--- config.mk ---
export PLATFORM = ihp-sg13g2
export DESIGN_NAME = col_cmd_issuer
export DESIGN_NICKNAME = d
export VERILOG_FILES = /design/src/rtl/col_cmd_issuer_pkg.sv /design/src/rtl/col_cmd_issuer_mask_packer.sv /design/src/rtl/col_cmd_issuer.sv
export SDC_FILE = /design/constraint.sdc
export NUM_CORES = 1
export LEC_CHECK = 0
export BUFFER_PORTS_ARGS = -buffer_cell sg13g2_buf_2
export CORE_MARGIN = 22
export CORE_UTILIZATION = 35
export DETAILED_ROUTE_END_ITERATION = 6
export HOLD_SLACK_MARGIN = 0.1
export PLACE_DENSITY = 0.65
export SLEW_MARGIN = 20
export SYNTH_ARGS = -nofsm -noshare
export SYNTH_HDL_FRONTEND = slang
export SYNTH_HIERARCHICAL = 1
export SYNTH_SLANG_ARGS = --single-unit
--- constraint.sdc ---
create_clock -name clk -period 2.8 [get_ports clk]
set_input_delay 0.28 -clock clk [delete_from_list [all_inputs] [get_ports clk]]
set_output_delay 0.28 -clock clk [all_outputs]
set_load 0.1 [all_outputs]
--- src/rtl/col_cmd_issuer_pkg.sv ---
// rtl/col_cmd_issuer_pkg.sv - shared widths, opcodes and FSM states for the column command issuer
package col_cmd_issuer_pkg;

  localparam int DEF_NUM_SIZE      = 32;
  localparam int DEF_CMD_SIZE_LOG2 = 3;
  localparam int DEF_CMD_W         = 2 ** DEF_CMD_SIZE_LOG2;

  typedef enum logic [DEF_CMD_W-1:0] {
    NOOP   = 8'd0,
    CMP_EQ = 8'd1,
    CMP_LT = 8'd2,
    CMP_GT = 8'd3
  } opcode_t;

  typedef enum logic [1:0] {
    IDLE,
    RUN,
    FLUSH,
    DONE
  } issuer_state_t;

endpackage

--- src/rtl/col_cmd_issuer_mask_packer.sv ---
// rtl/col_cmd_issuer_mask_packer.sv - shifts result bits into a pack word and hands full/final words to a valid/ready hold register
module col_cmd_issuer_mask_packer #(
  parameter int MASK_W = 32,
  localparam int CNT_W = $clog2(MASK_W) + 1
) (
  input  logic              clk,
  input  logic              reset,
  input  logic              shift_en,
  input  logic              shift_bit,
  input  logic              flush,
  input  logic              mask_ready,
  output logic [CNT_W-1:0]  pack_cnt,
  output logic              move,
  output logic              hold_free,
  output logic [MASK_W-1:0] mask_data,
  output logic [CNT_W-1:0]  mask_count,
  output logic              mask_valid
);

  logic [MASK_W-1:0] pack;
  logic [MASK_W-1:0] cap_data;
  logic [CNT_W-1:0]  cap_cnt;
  logic              full;

  // Pack contents as they will be once this cycle's result bit lands.
  always_comb begin
    cap_data = pack;
    cap_cnt  = pack_cnt;
    if (shift_en) begin
      cap_data[pack_cnt[CNT_W-2:0]] = shift_bit;
      cap_cnt = pack_cnt + CNT_W'(1);
    end
  end

  assign full      = (cap_cnt == CNT_W'(MASK_W));
  assign hold_free = !mask_valid || mask_ready;
  // A partial word only leaves on flush; the issuer guarantees a full word never waits.
  assign move      = hold_free && (full || (flush && (cap_cnt != '0)));

  always_ff @(posedge clk) begin
    if (reset) begin
      pack       <= '0;
      pack_cnt   <= '0;
      mask_data  <= '0;
      mask_count <= '0;
      mask_valid <= 1'b0;
    end else if (move) begin
      pack       <= '0;
      pack_cnt   <= '0;
      mask_data  <= cap_data;
      mask_count <= cap_cnt;
      mask_valid <= 1'b1;
    end else begin
      pack     <= cap_data;
      pack_cnt <= cap_cnt;
      if (mask_valid && mask_ready) begin
        mask_valid <= 1'b0;
        mask_data  <= '0;
        mask_count <= '0;
      end
    end
  end

endmodule

--- src/rtl/col_cmd_issuer.sv ---
// rtl/col_cmd_issuer.sv - pulls paired column operands, issues them to the compute unit and packs its 1-bit results
// Optional: COL_ISSUER_POPCOUNT_EN adds match_count, the running count of captured 1 bits.
module col_cmd_issuer
  import col_cmd_issuer_pkg::*;
#(
  parameter int NUM_SIZE      = DEF_NUM_SIZE,
  parameter int CMD_SIZE_LOG2 = DEF_CMD_SIZE_LOG2,
  parameter int MASK_W        = 32,
  parameter int LEN_W         = 16,
  localparam int CMD_W        = 2 ** CMD_SIZE_LOG2,
  localparam int CNT_W        = $clog2(MASK_W) + 1
) (
  input  logic                clk,
  input  logic                reset,
  input  logic                start,
  input  logic [LEN_W-1:0]    len,
  input  logic [CMD_W-1:0]    op_cmd,
  input  logic [NUM_SIZE-1:0] a_data,
  input  logic                a_valid,
  output logic                a_ready,
  input  logic [NUM_SIZE-1:0] b_data,
  input  logic                b_valid,
  output logic                b_ready,
  output logic [NUM_SIZE-1:0] dut_in1,
  output logic [NUM_SIZE-1:0] dut_in2,
  output logic [CMD_W-1:0]    dut_cmd,
  input  logic                dut_out,
  output logic [MASK_W-1:0]   mask_data,
  output logic [CNT_W-1:0]    mask_count,
  output logic                mask_valid,
  input  logic                mask_ready,
  output logic                busy,
  output logic                done
`ifdef COL_ISSUER_POPCOUNT_EN
  ,
  output logic [LEN_W-1:0]    match_count
`endif
);

  issuer_state_t    state;
  logic [LEN_W-1:0] remaining;
  logic             issued_q;
  logic [CNT_W-1:0] pack_cnt;
  logic             move;
  logic             hold_free;
  logic             no_stall;
  logic             issue;

  // While a word waits in hold, stop before the in-flight bit would fill the pack.
  assign no_stall = !mask_valid ||
                    ((int'(pack_cnt) + int'(issued_q) + 1) < MASK_W);
  assign issue    = (state == RUN) && (remaining != '0) &&
                    a_valid && b_valid && no_stall;
  assign a_ready  = issue;
  assign b_ready  = issue;

  always_ff @(posedge clk) begin
    if (reset) begin
      state     <= IDLE;
      remaining <= '0;
      issued_q  <= 1'b0;
      dut_in1   <= '0;
      dut_in2   <= '0;
      dut_cmd   <= '0;
      busy      <= 1'b0;
      done      <= 1'b0;
    end else begin
      done     <= 1'b0;
      issued_q <= issue;
      if (issue) begin
        dut_in1   <= a_data;
        dut_in2   <= b_data;
        remaining <= remaining - LEN_W'(1);
      end
      case (state)
        IDLE: begin
          if (start) begin
            dut_cmd   <= op_cmd;
            remaining <= len;
            busy      <= 1'b1;
            state     <= (len == '0) ? DONE : RUN;
          end
        end
        RUN: begin
          if (issue && (remaining == LEN_W'(1))) state <= FLUSH;
        end
        FLUSH: begin
          if (move || (!issued_q && (pack_cnt == '0))) state <= DONE;
        end
        DONE: begin
          if (hold_free) begin
            state <= IDLE;
            busy  <= 1'b0;
            done  <= 1'b1;
          end
        end
        default: state <= IDLE;
      endcase
    end
  end

  col_cmd_issuer_mask_packer #(
    .MASK_W(MASK_W)
  ) u_packer (
    .clk       (clk),
    .reset     (reset),
    .shift_en  (issued_q),
    .shift_bit (dut_out),
    .flush     (state == FLUSH),
    .mask_ready(mask_ready),
    .pack_cnt  (pack_cnt),
    .move      (move),
    .hold_free (hold_free),
    .mask_data (mask_data),
    .mask_count(mask_count),
    .mask_valid(mask_valid)
  );

`ifdef COL_ISSUER_POPCOUNT_EN
  always_ff @(posedge clk) begin
    if (reset) begin
      match_count <= '0;
    end else if ((state == IDLE) && start) begin
      match_count <= '0;
    end else if (issued_q && dut_out) begin
      match_count <= match_count + LEN_W'(1);
    end
  end
`endif

endmodule

==> flow_summary.json, run 1 <==
{
  "final_antenna_net_count": 0,
  "setup_slack_ns": 0.702,
  "hold_start": "reset",
  "p_leak_nw": 1480,
  "syn_inst": 875,
  "startpoint_type": "flip-flop",
  "endpoint_kind": "output pin",
  "antenna_found_initial": 0,
  "wire_per_inst_um": 24.6,
  "fmax_ghz": 0.477,
  "r2r_start": "u_packer/pack_cnt[1]$_SDFF_PP0_",
  "arrival_ns": 1.82,
  "rows": 54,
  "status": "complete, but fails checks",
  "holdPathStages": 2,
  "port_buffers": 209,
  "mostFrequentLayoutCell": "buf_2",
  "p_per_area_nw_per_um2": 312,
  "globalRouteOverflowTotal": 0,
  "vias_per_cell": 5.23,
  "die_h_um": 252,
  "start_util_pct": 35.7,
  "hold_path_class": "in -> reg",
  "wirelength_um": 34500,
  "cts_sinks": 170,
  "final_cell_count_no_fill": 1402,
  "cts_tree": "built",
  "drt_iter0_markers": 378,
  "dieArea_um2": 63400,
  "violations": "max-fanout violations",
  "gp_congestion": 0.609,
  "avgSynthCellArea_um2": 17.3,
  "regToRegSetupSlack_ns": 0.92,
  "num_vias": 7327,
  "layout_common_cells": "buf_2 (212), dfrbpq_1 (170), tiehi (170), a21oi_1 (97), nand2_1 (92)",
  "ios": 210,
  "drive_gt1_share_pct": 18.9,
  "drv_slew": 0,
  "dp_hpwl_um": 26000,
  "cts_buffers": 49,
  "fin_crit_sh_pct": 74.9,
  "multi_input_area_um2": 5610,
  "synthFlopType": "dfrbpq_1",
  "root_buffer": "buf_8",
  "synth_area_um2": 15100,
  "grt_pass1_wl_um": 52700,
  "layout_min_cycle_time_ns": 2.10,
  "cts-htree-levels": 5,
  "yosysWarnings": 4,
  "slew-limit-headroom_pct": 83.3,
  "yosys.cell_types.count": 35,
  "antenna_cells": 0,
  "firstDrtPassIters": 4,
  "nWellTaps": 0,
  "rsz0062_at_grt": "no",
  "die_x_um": 252,
  "clk_latency_ns": 0.37,
  "pre_cts_ws_ns": 0.896,
  "path_class": "reg -> out",
  "seqCellArea_um2": 8330,
  "grt_max_degree": 17,
  "crit_fanout": 8,
  "timing.rr.end": "u_packer/mask_data[18]$_SDFFE_PP0P_",
  "worst_pin_slew_ns": 0.418,
  "synthToLayoutAreaGrowth_pct": 37.4,
  "clk_pin_slew_ns": 0.03,
  "coreArea_um2": 42300,
  "ys_ff_latch": 170,
  "first_global_vias": 7851,
  "clockBufferDepth": 3,
  "fin_nets": 1489,
  "nFillCells": 2440,
  "finalSetupViolCount": 0,
  "hold_path_end": "state[0]$_SDFFE_PP0P_",
  "drv_fanout": 1,
  "seq_area_frac_synth_pct": 55.1,
  "worst-r2r-cell-count": 7,
  "grt_usage_pct": 7.30,
  "hold_violations": 0,
  "clock_skew_ns": 0.00692,
  "max_cap_viol_count": 0,
  "tns_ns": 0,
  "vdd_drop_max_v": 0.00557,
  "dp_cells": 1270,
  "route.detailed.drc": 0,
  "worst-endpoint-required_ns": 2.52,
  "total_power_mw": 6.48
}
[cell usage after synthesis (6+ instances only)]
| cell | count | share of area (%) |
|---|---|---|
| dfrbpq_1 | 170 | 55 |
| a21oi_1 | 97 | 5.8 |
| nand2_1 | 92 | 4.4 |
| nand2b_1 | 78 | 4.7 |
| o21ai_1 | 57 | 3.4 |
| inv_1 | 49 | 1.8 |
| nand3_1 | 43 | 2.6 |
| and2_1 | 36 | 2.2 |
| buf_1 | 36 | 1.7 |
| nor2_1 | 35 | 1.7 |
| mux2_1 | 32 | 3.8 |
| nor3_1 | 29 | 1.7 |
| buf_4 | 15 | 1.4 |
| nor4_1 | 14 | 1.0 |
| buf_8 | 12 | 1.9 |
| a21o_1 | 10 | 0.84 |
| and4_1 | 9 | 0.87 |
| buf_2 | 8 | 0.48 |
| nand4_1 | 7 | 0.50 |
| nor2b_1 | 6 | 0.36 |
[routing by layer]
layer	up-vias	track usage [%]	wire, µm
Metal1	3940	-	-
Metal5	-	0	16
Metal3	115	12.3	16000
Metal2	3268	17.4	17700
Metal4	4	0	730
[logic make-up after synthesis]
logic type | synth area share [%]
AOI/OAI and AO/OA | 10.9
xor gates and xnor gates | 0.384
buffers and inverters | 7.59
DFF | 55.1
muxes | 3.84
other | 0.0961
and+or+nand+nor | 22.0
[worst max-delay path by stage]
stage | end | slack (ns) | startpoint | depth (start not counted)
after detailed placement | u_packer/mask_data[18]$_SDFFE_PP0P_ | 0.90 | u_packer/pack_cnt[1]$_SDFF_PP0_ | 7
after global routing | b_ready | 0.49 | state[1]$_SDFFE_PP0P_ | 6
final | b_ready | 0.70 | state[1]$_SDFFE_PP0P_ | 6
after global placement | u_packer/mask_data[19]$_SDFFE_PP0P_ | 0.94 | u_packer/pack_cnt[1]$_SDFF_PP0_ | 7
after floorplan | b_ready | 1.12 | u_packer/mask_valid$_SDFFE_PP0P_ | 5
after CTS | b_ready | 0.64 | state[1]$_SDFFE_PP0P_ | 6
[power by group]
| part | internal [mW] | switching [mW] |
|---|---|---|
| clock network | 1.70 | 0.807 |
| registers | 3.37 | 0.0318 |
| logic | 0.205 | 0.357 |
| total | 5.28 | 1.20 |
[final cells by class]
type | instances | share of cell area [%]
timing repair buffer | 372 | 18.1
multi-input combinational | 582 | 27.1
clock buffer | 49 | 7.25
clock inverter | 10 | 0.262
sequential | 170 | 40.1
tie | 170 | 5.95
inverter | 49 | 1.29
[state kept, by name, indices dropped and copies added (netlist names), 2 cells and up]
name                 flops
dut_cmd                  8
dut_in1                 32
dut_in2                 32
remaining               16
state                    2
u_packer/mask_count      6
u_packer/mask_data      32
u_packer/pack           32
u_packer/pack_cnt        6
[stage by stage]
step	cell area [µm²]	hold slack [ns]	utilization [%]
floorplan	16300	0.297	-
global placement	18000	0.286	42.5
detailed placement	18000	0.291	42.5
CTS	20700	0.101	49.0
global route	20700	0.103	49.0
finish	20700	0.104	49.0
[critical path: stages, from the launching register on]
cell and delay (ns):
dfrbpq_1 0.22, inv_1 0.11, nand4_1 0.27, a221oi_1 0.30
buf_2 0.21, buf_1 0.11, buf_2 0.23
[what timing repair did]
item	in CTS	in global routing
endpoints found under the hold margin	73	0
hold buffers	73	0
resized for setup	0	0
setup buffers	0	0
Note: power is estimated with default switching activity, not from simulation.
==> run 2, diff against run 1 <==
--- a/config.mk
+++ b/config.mk
@@ -5,12 +5,13 @@
 export SDC_FILE = /design/constraint.sdc
 export NUM_CORES = 1
 export LEC_CHECK = 0
+export ABC_AREA = 1
 export BUFFER_PORTS_ARGS = -buffer_cell sg13g2_buf_2
 export CORE_MARGIN = 22
 export CORE_UTILIZATION = 35
 export DETAILED_ROUTE_END_ITERATION = 6
 export HOLD_SLACK_MARGIN = 0.1
-export PLACE_DENSITY = 0.65
+export PLACE_DENSITY = 0.68
 export SLEW_MARGIN = 20
 export SYNTH_ARGS = -nofsm -noshare
 export SYNTH_HDL_FRONTEND = slang
==> constraint.sdc (replaced) <==
create_clock -name clk -period 1.7 [get_ports clk]
set_input_delay 0.17 -clock clk [delete_from_list [all_inputs] [get_ports clk]]
set_output_delay 0.17 -clock clk [all_outputs]
set_load 0.1 [all_outputs]
==> flow_summary.json, run 2 <==
{
  "r2r_start": "u_packer/pack_cnt[0]$_SDFF_PP0_",
  "p_per_area_nw_per_um2": 599,
  "timing.rr.end": "state[1]$_SDFFE_PP0P_",
  "firstDrtPassIters": 5,
  "die_h_um": 247,
  "yosys.cell_types.count": 33,
  "num_vias": 7777,
  "max_cap_viol_count": 0,
  "gp_congestion": 0.518,
  "dieArea_um2": 61200,
  "final_antenna_net_count": 0,
  "ys_top_cells_by_area": "dfrbpq_1 (58%), a21oi_1 (8.5%), o21ai_1 (7.3%), nand2_1 (6.5%), inv_1 (3.9%)",
  "metal2Wirelength_um": 21000,
  "synth_common_cells": "dfrbpq_1 (170), a21oi_1 (135), nand2_1 (129)",
  "grt_usage_pct": 7.72,
  "drv_fanout": 1,
  "dr_wl_metal4_um": 1890,
  "cts_sinks": 170,
  "ys_ff_latch": 170,
  "nWellTaps": 0,
  "path_class": "reg -> reg",
  "wirelength_um": 36200,
  "worst-endpoint-required_ns": 1.95,
  "avgSynthCellArea_um2": 16.2,
  "mostFrequentLayoutCell": "buf_2",
  "whs_ns": 0.155,
  "crit_fanout": 6,
  "port_buffers": 209,
  "clockBufferDepth": 3,
  "cts-htree-levels": 5,
  "crit_path_end": "state[1]$_SDFFE_PP0P_",
  "tns_ns": 0,
  "endpoint_kind": "flip-flop",
  "arrival_ns": 1.92,
  "fin_crit_sh_pct": 98.1,
  "antenna_cells": 0,
  "wire_per_inst_um": 24.3,
  "metal3_length_um": 13400,
  "drv_slew": 0,
  "syn_inst": 895,
  "routed.top_layer": "Metal5",
  "ios": 210,
  "synth_area_um2": 14500,
  "finalSetupViolCount": 0,
  "cts_tree": "built",
  "seq_area_frac_synth_pct": 57.5,
  "layout_common_cells": "buf_2 (229), tiehi (170), dfrbpq_1 (167), a21oi_1 (133), nand2_1 (120)",
  "layout_min_cycle_time_ns": 1.67,
  "worst_pin_slew_ns": 0.333,
  "startpoint_type": "flip-flop",
  "grt_max_degree": 17,
  "drive_gt1_share_pct": 22.1,
  "synthToLayoutAreaGrowth_pct": 46.6,
  "synth_top_area_share_pct": 57.5,
  "die_x_um": 247,
  "regToRegSetupSlack_ns": 0.03,
  "dp_hpwl_um": 27100,
  "yosys.area.top_type": "dfrbpq_1",
  "clk_latency_ns": 0.37,
  "root_buffer": "buf_8",
  "yosysWarnings": 4,
  "rows": 53,
  "violations": "max-fanout violations",
  "clock_skew_ns": 0.00563,
  "coreArea_um2": 40700,
  "hold_path_class": "in -> reg",
  "rsz0062_at_grt": "yes",
  "crit_path_start": "u_packer/pack_cnt[0]$_SDFF_PP0_",
  "fmax_ghz": 0.599,
  "worst-r2r-cell-count": 18,
  "drt_iter0_markers": 436,
  "start_util_pct": 35.6,
  "hold_violations": 0,
  "synthMostInstantiatedCell": "dfrbpq_1",
  "status": "complete, but fails checks",
  "antenna_found_initial": 0,
  "cts_buffers": 49,
  "clk_pin_slew_ns": 0.03,
  "total_power_mw": 12.7,
  "vias_per_cell": 5.22,
  "synthFlopType": "dfrbpq_1",
  "globalRouteOverflowTotal": 0,
  "grt_pass1_wl_um": 54300,
  "route.detailed.drc": 0,
  "p_leak_nw": 1370,
  "slew-limit-headroom_pct": 86.7,
  "vdd_drop_max_v": 0.0128,
  "first_global_vias": 7819,
  "fin_nets": 1578
}
## run 2: cell families (layout without fill, tap and decap cells)
family	count (synthesis)	after routing	share of synthesized area, %
and+or+nand+nor	299	299	17.2
AOI/OAI and AO/OA	257	257	16.3
DFF	170	170	57.5
buffers and inverters	162	590	8.37
xor gates and xnor gates	5	5	0.501
other	2	170	0.100
## run 2: layout make-up
class | instances | area (µm²)
flip-flops and latches | 170 | 8330
inverters | 107 | 601
clock inverters | 10 | 54.4
repair buffers | 424 | 4530
fillers | 2258 | 19400
multi-input cells | 561 | 4970
clock buffers | 49 | 1500
tie cells | 170 | 1230
## run 2: how the worst min path moves through the flow
stage | start | endpoint | slack [ns] | depth (start not counted)
finish | start | remaining[0]$_SDFF_PP0_ | 0.15 | 5
global route | start | remaining[0]$_SDFF_PP0_ | 0.17 | 5
CTS | start | remaining[0]$_SDFF_PP0_ | 0.15 | 5
detailed placement | dut_in1[19]$_SDFFE_PP0P_ | dut_in1[19]$_SDFFE_PP0P_ | 0.28 | 2
global placement | dut_in2[19]$_SDFFE_PP0P_ | dut_in2[19]$_SDFFE_PP0P_ | 0.27 | 2
floorplan | op_cmd[0] | dut_cmd[0]$_SDFFE_PP0P_ | 0.27 | 2
## run 2: metrics by stage
stage | utilization [%] | cell area [µm²] | setup slack (ns) | std cells
floorplan | - | 15700 | 0.0230 | 1063
global placement | 44.1 | 17900 | 0.0693 | 1325
detailed placement | 44.1 | 17900 | -0.0838 | 1326
CTS | 51.8 | 21100 | 0.00477 | 1482
global route | 52.2 | 21200 | -0.112 | 1491
finish | 52.2 | 21200 | 0.0318 | 1491
## run 2: critical path: stages (launching register included)
cell      delay, ns
dfrbpq_2       0.19
buf_2          0.10
nand3_1        0.08
nand2_2        0.08
nor2_2         0.07
nand2_2        0.06
nor2_2         0.10
nand2_2        0.07
nand2_2        0.04
nand3_1        0.09
buf_2          0.12
inv_8          0.03
nand2b_1       0.07
a21oi_2        0.04
a221oi_1       0.13
nand2_1        0.14
nand2_1        0.05
nand2_1        0.05
nor2_1         0.05
## run 2: layer usage
metal	up-vias	track usage, %
Metal2	3464	20.9
Metal5	-	0
Metal3	230	10.5
Metal1	4081	-
Metal4	2	0.680
## run 2: power breakdown
group          switching [mW]  internal [mW]  total (mW)
registers               0.144           5.95        6.10
logic                    1.74          0.724        2.46
clock network            1.34           2.81        4.15
total                    3.23           9.49        12.7
## run 2: repair_timing
item,4_1_cts,5_1_grt
endpoints found under the setup margin,25,37
pin swaps,2,7
gates cloned,0,0
setup buffers,7,9
gates resized for setup,11,27
hold endpoints to repair,92,0
hold buffers,90,0
==> run 3, diff against run 2 <==
==> constraint.sdc (replaced) <==
create_clock -name clk -period 1.7 [get_ports clk]
set_input_delay 0.34 -clock clk [delete_from_list [all_inputs] [get_ports clk]]
set_output_delay 0.34 -clock clk [all_outputs]
set_load 0.1 [all_outputs]
==> flow_summary.json, run 3 (synthesis results as in run 2) <==
{
  "cp_common_cell": "nand2_2",
  "slew-limit-headroom_pct": 85.2,
  "endpoint_kind": "flip-flop",
  "arrival_ns": 1.96,
  "regToRegSetupSlack_ns": -0.02,
  "final_antenna_net_count": 0,
  "clock_skew_ns": 0.00625,
  "grt_max_degree": 17,
  "antenna_found_initial": 0,
  "p_clk_share_pct": 33.0,
  "crit_chain": "nand2_2, nor2_2, nand2_2, nand2_1, nand2_2, nor2_2, nand2_2, nand2_2, nand3_1, buf_4, inv_8, nand2b_1, a21oi_2, a221oi_1, nand2_1, buf_1, nand2_2, a21oi_2",
  "drt_iter0_markers": 375,
  "drv_fanout": 1,
  "clk_latency_ns": 0.37,
  "worst_pin_slew_ns": 0.371,
  "drv_slew": 0,
  "vdd_drop_max_v": 0.0101,
  "clk_pin_slew_ns": 0.03,
  "crit_fanout": 5,
  "dp_hpwl_um": 27300,
  "cts_buffers": 49,
  "rsz0062_at_grt": "yes",
  "firstDrtPassIters": 4,
  "hold_violations": 0,
  "critical_path.top_delay_family": "simple AND/OR/NAND/NOR gates",
  "cts_sinks": 170,
  "fmax_ghz": 0.582,
  "switching_share_pct": 25.6,
  "pre_cts_ws_ns": -0.0715,
  "hold_path_class": "in -> reg",
  "critPathMaxStageDelay_ns": 0.18,
  "share_comb_of_total_power_pct": 18.7,
  "setup_slack_ns": -0.0183,
  "wire_per_inst_um": 24.6,
  "clockBufferDepth": 3,
  "die_x_um": 247,
  "layout_common_cells": "buf_2 (224), tiehi (170), dfrbpq_1 (164), a21oi_1 (132), nand2_1 (119)",
  "globalRouteOverflowTotal": 0,
  "fin_nets": 1499,
  "route.detailed.drc": 0,
  "port_buffers": 209,
  "p_per_area_nw_per_um2": 635,
  "mostFrequentLayoutCell": "buf_2",
  "root_buffer": "buf_8",
  "coreArea_um2": 40700,
  "p_int_mw": 9.41,
  "rows": 53,
  "p_leak_nw": 1400,
  "cts_tree": "built",
  "fin_crit_sh_pct": 101,
  "final_cell_count_no_fill": 1413,
  "path_class": "reg -> reg",
  "crit_buf_inv": 3,
  "nFillCells": 2447,
  "hold_buffers": 0,
  "nWellTaps": 0,
  "dieArea_um2": 61200,
  "startpoint_type": "flip-flop",
  "num_vias": 7440,
  "worst-endpoint-required_ns": 1.94,
  "cts-htree-levels": 5,
  "violations": "max-fanout violations, negative setup slack",
  "seqPwrFrac_pct": 48.3,
  "max_cap_viol_count": 0,
  "r2r_start": "issued_q$_SDFF_PP0_",
  "die_h_um": 247,
  "dp_cells": 1329,
  "total_power_mw": 12.6,
  "netSwitchingPower_mw": 3.23,
  "status": "complete, but fails checks",
  "antenna_cells": 0,
  "layout_min_cycle_time_ns": 1.72,
  "gp_congestion": 0.518,
  "first_global_vias": 7499,
  "crit_slowest_cell": "dfrbpq_2",
  "synthToLayoutAreaGrowth_pct": 37.4,
  "finalSetupViolCount": 1,
  "hold_start": "op_cmd[6]",
  "ios": 210,
  "crit_path_start": "issued_q$_SDFF_PP0_",
  "start_util_pct": 35.6,
  "wirelength_um": 34700,
  "grt_pass1_wl_um": 51400,
  "drive_gt1_share_pct": 23.8,
  "placed_cell_area_um2": 18000,
  "final_area_um2": 19900,
  "grt_usage_pct": 7.33,
  "vias_per_cell": 5.27
}
[run 3: final cells by class]
type	count	area (µm²)	area share, %
clock buffers	50	1510	7.60
clock inverters	10	54.4	0.274
inverters	107	606	3.05
multi-input cells	561	5000	25.1
flip-flops and latches	170	8340	41.9
tie cells	170	1230	6.20
repair buffers	345	3150	15.8
[run 3: metal layers]
metal | vias to the layer above | routed length (µm) | part of all wire [%] | global-route usage (%)
Metal1 | 3918 | - | - | -
Metal4 | 0 | 1040 | 3.0 | 0.0215
Metal2 | 3371 | 20500 | 59 | 20.1
Metal3 | 151 | 13200 | 38 | 10.3
Metal5 | - | 0 | 0 | 0
[run 3: what timing repair did]
item                       in CTS  in global routing
setup endpoints to repair      19                 74
gates cloned                    0                  0
setup buffers                   6                 18
gates resized for setup        14                 34
pin swaps                       1                 15
[run 3: worst register-to-register path, stage by stage (launching register included)]
cell	delay, ns
dfrbpq_2	0.18
nand2_2	0.07
nor2_2	0.15
nand2_2	0.10
nand2_1	0.06
nand2_2	0.06
nor2_2	0.08
nand2_2	0.07
nand2_2	0.04
nand3_1	0.07
buf_4	0.10
inv_8	0.02
nand2b_1	0.07
a21oi_2	0.04
a221oi_1	0.13
nand2_1	0.14
buf_1	0.11
nand2_2	0.04
a21oi_2	0.06
[run 3: path summary, 6_finish.rpt]
kind                               to  cells after the start
min reg2reg  dut_in2[13]$_SDFFE_PP0P_                      2
max reg2reg     state[0]$_SDFFE_PP0P_                     18
min           dut_cmd[6]$_SDFFE_PP0P_                      3
max             state[0]$_SDFFE_PP0P_                     18
[run 3: power by group through the flow]
stage | clock (mW) | combinational, mW | sequential [mW]
after global routing | 4.41 | 2.55 | 6.13
after CTS | 4.22 | 2.28 | 6.10
after detailed placement | 0 | 2.26 | 6.15
after global placement | 0 | 2.23 | 6.13
after floorplan | 0 | 0.854 | 6.97
final | 4.17 | 2.37 | 6.10
[run 3: through the flow]
stage               util, %     TNS, ns  hold slack, ns
floorplan                 -           0           0.277
CTS                    48.3  -0.0000184           0.106
global placement       44.2           0           0.275
finish                 48.9     -0.0183           0.134
global route           48.9       -2.59           0.103
detailed placement     44.2      -0.899           0.277
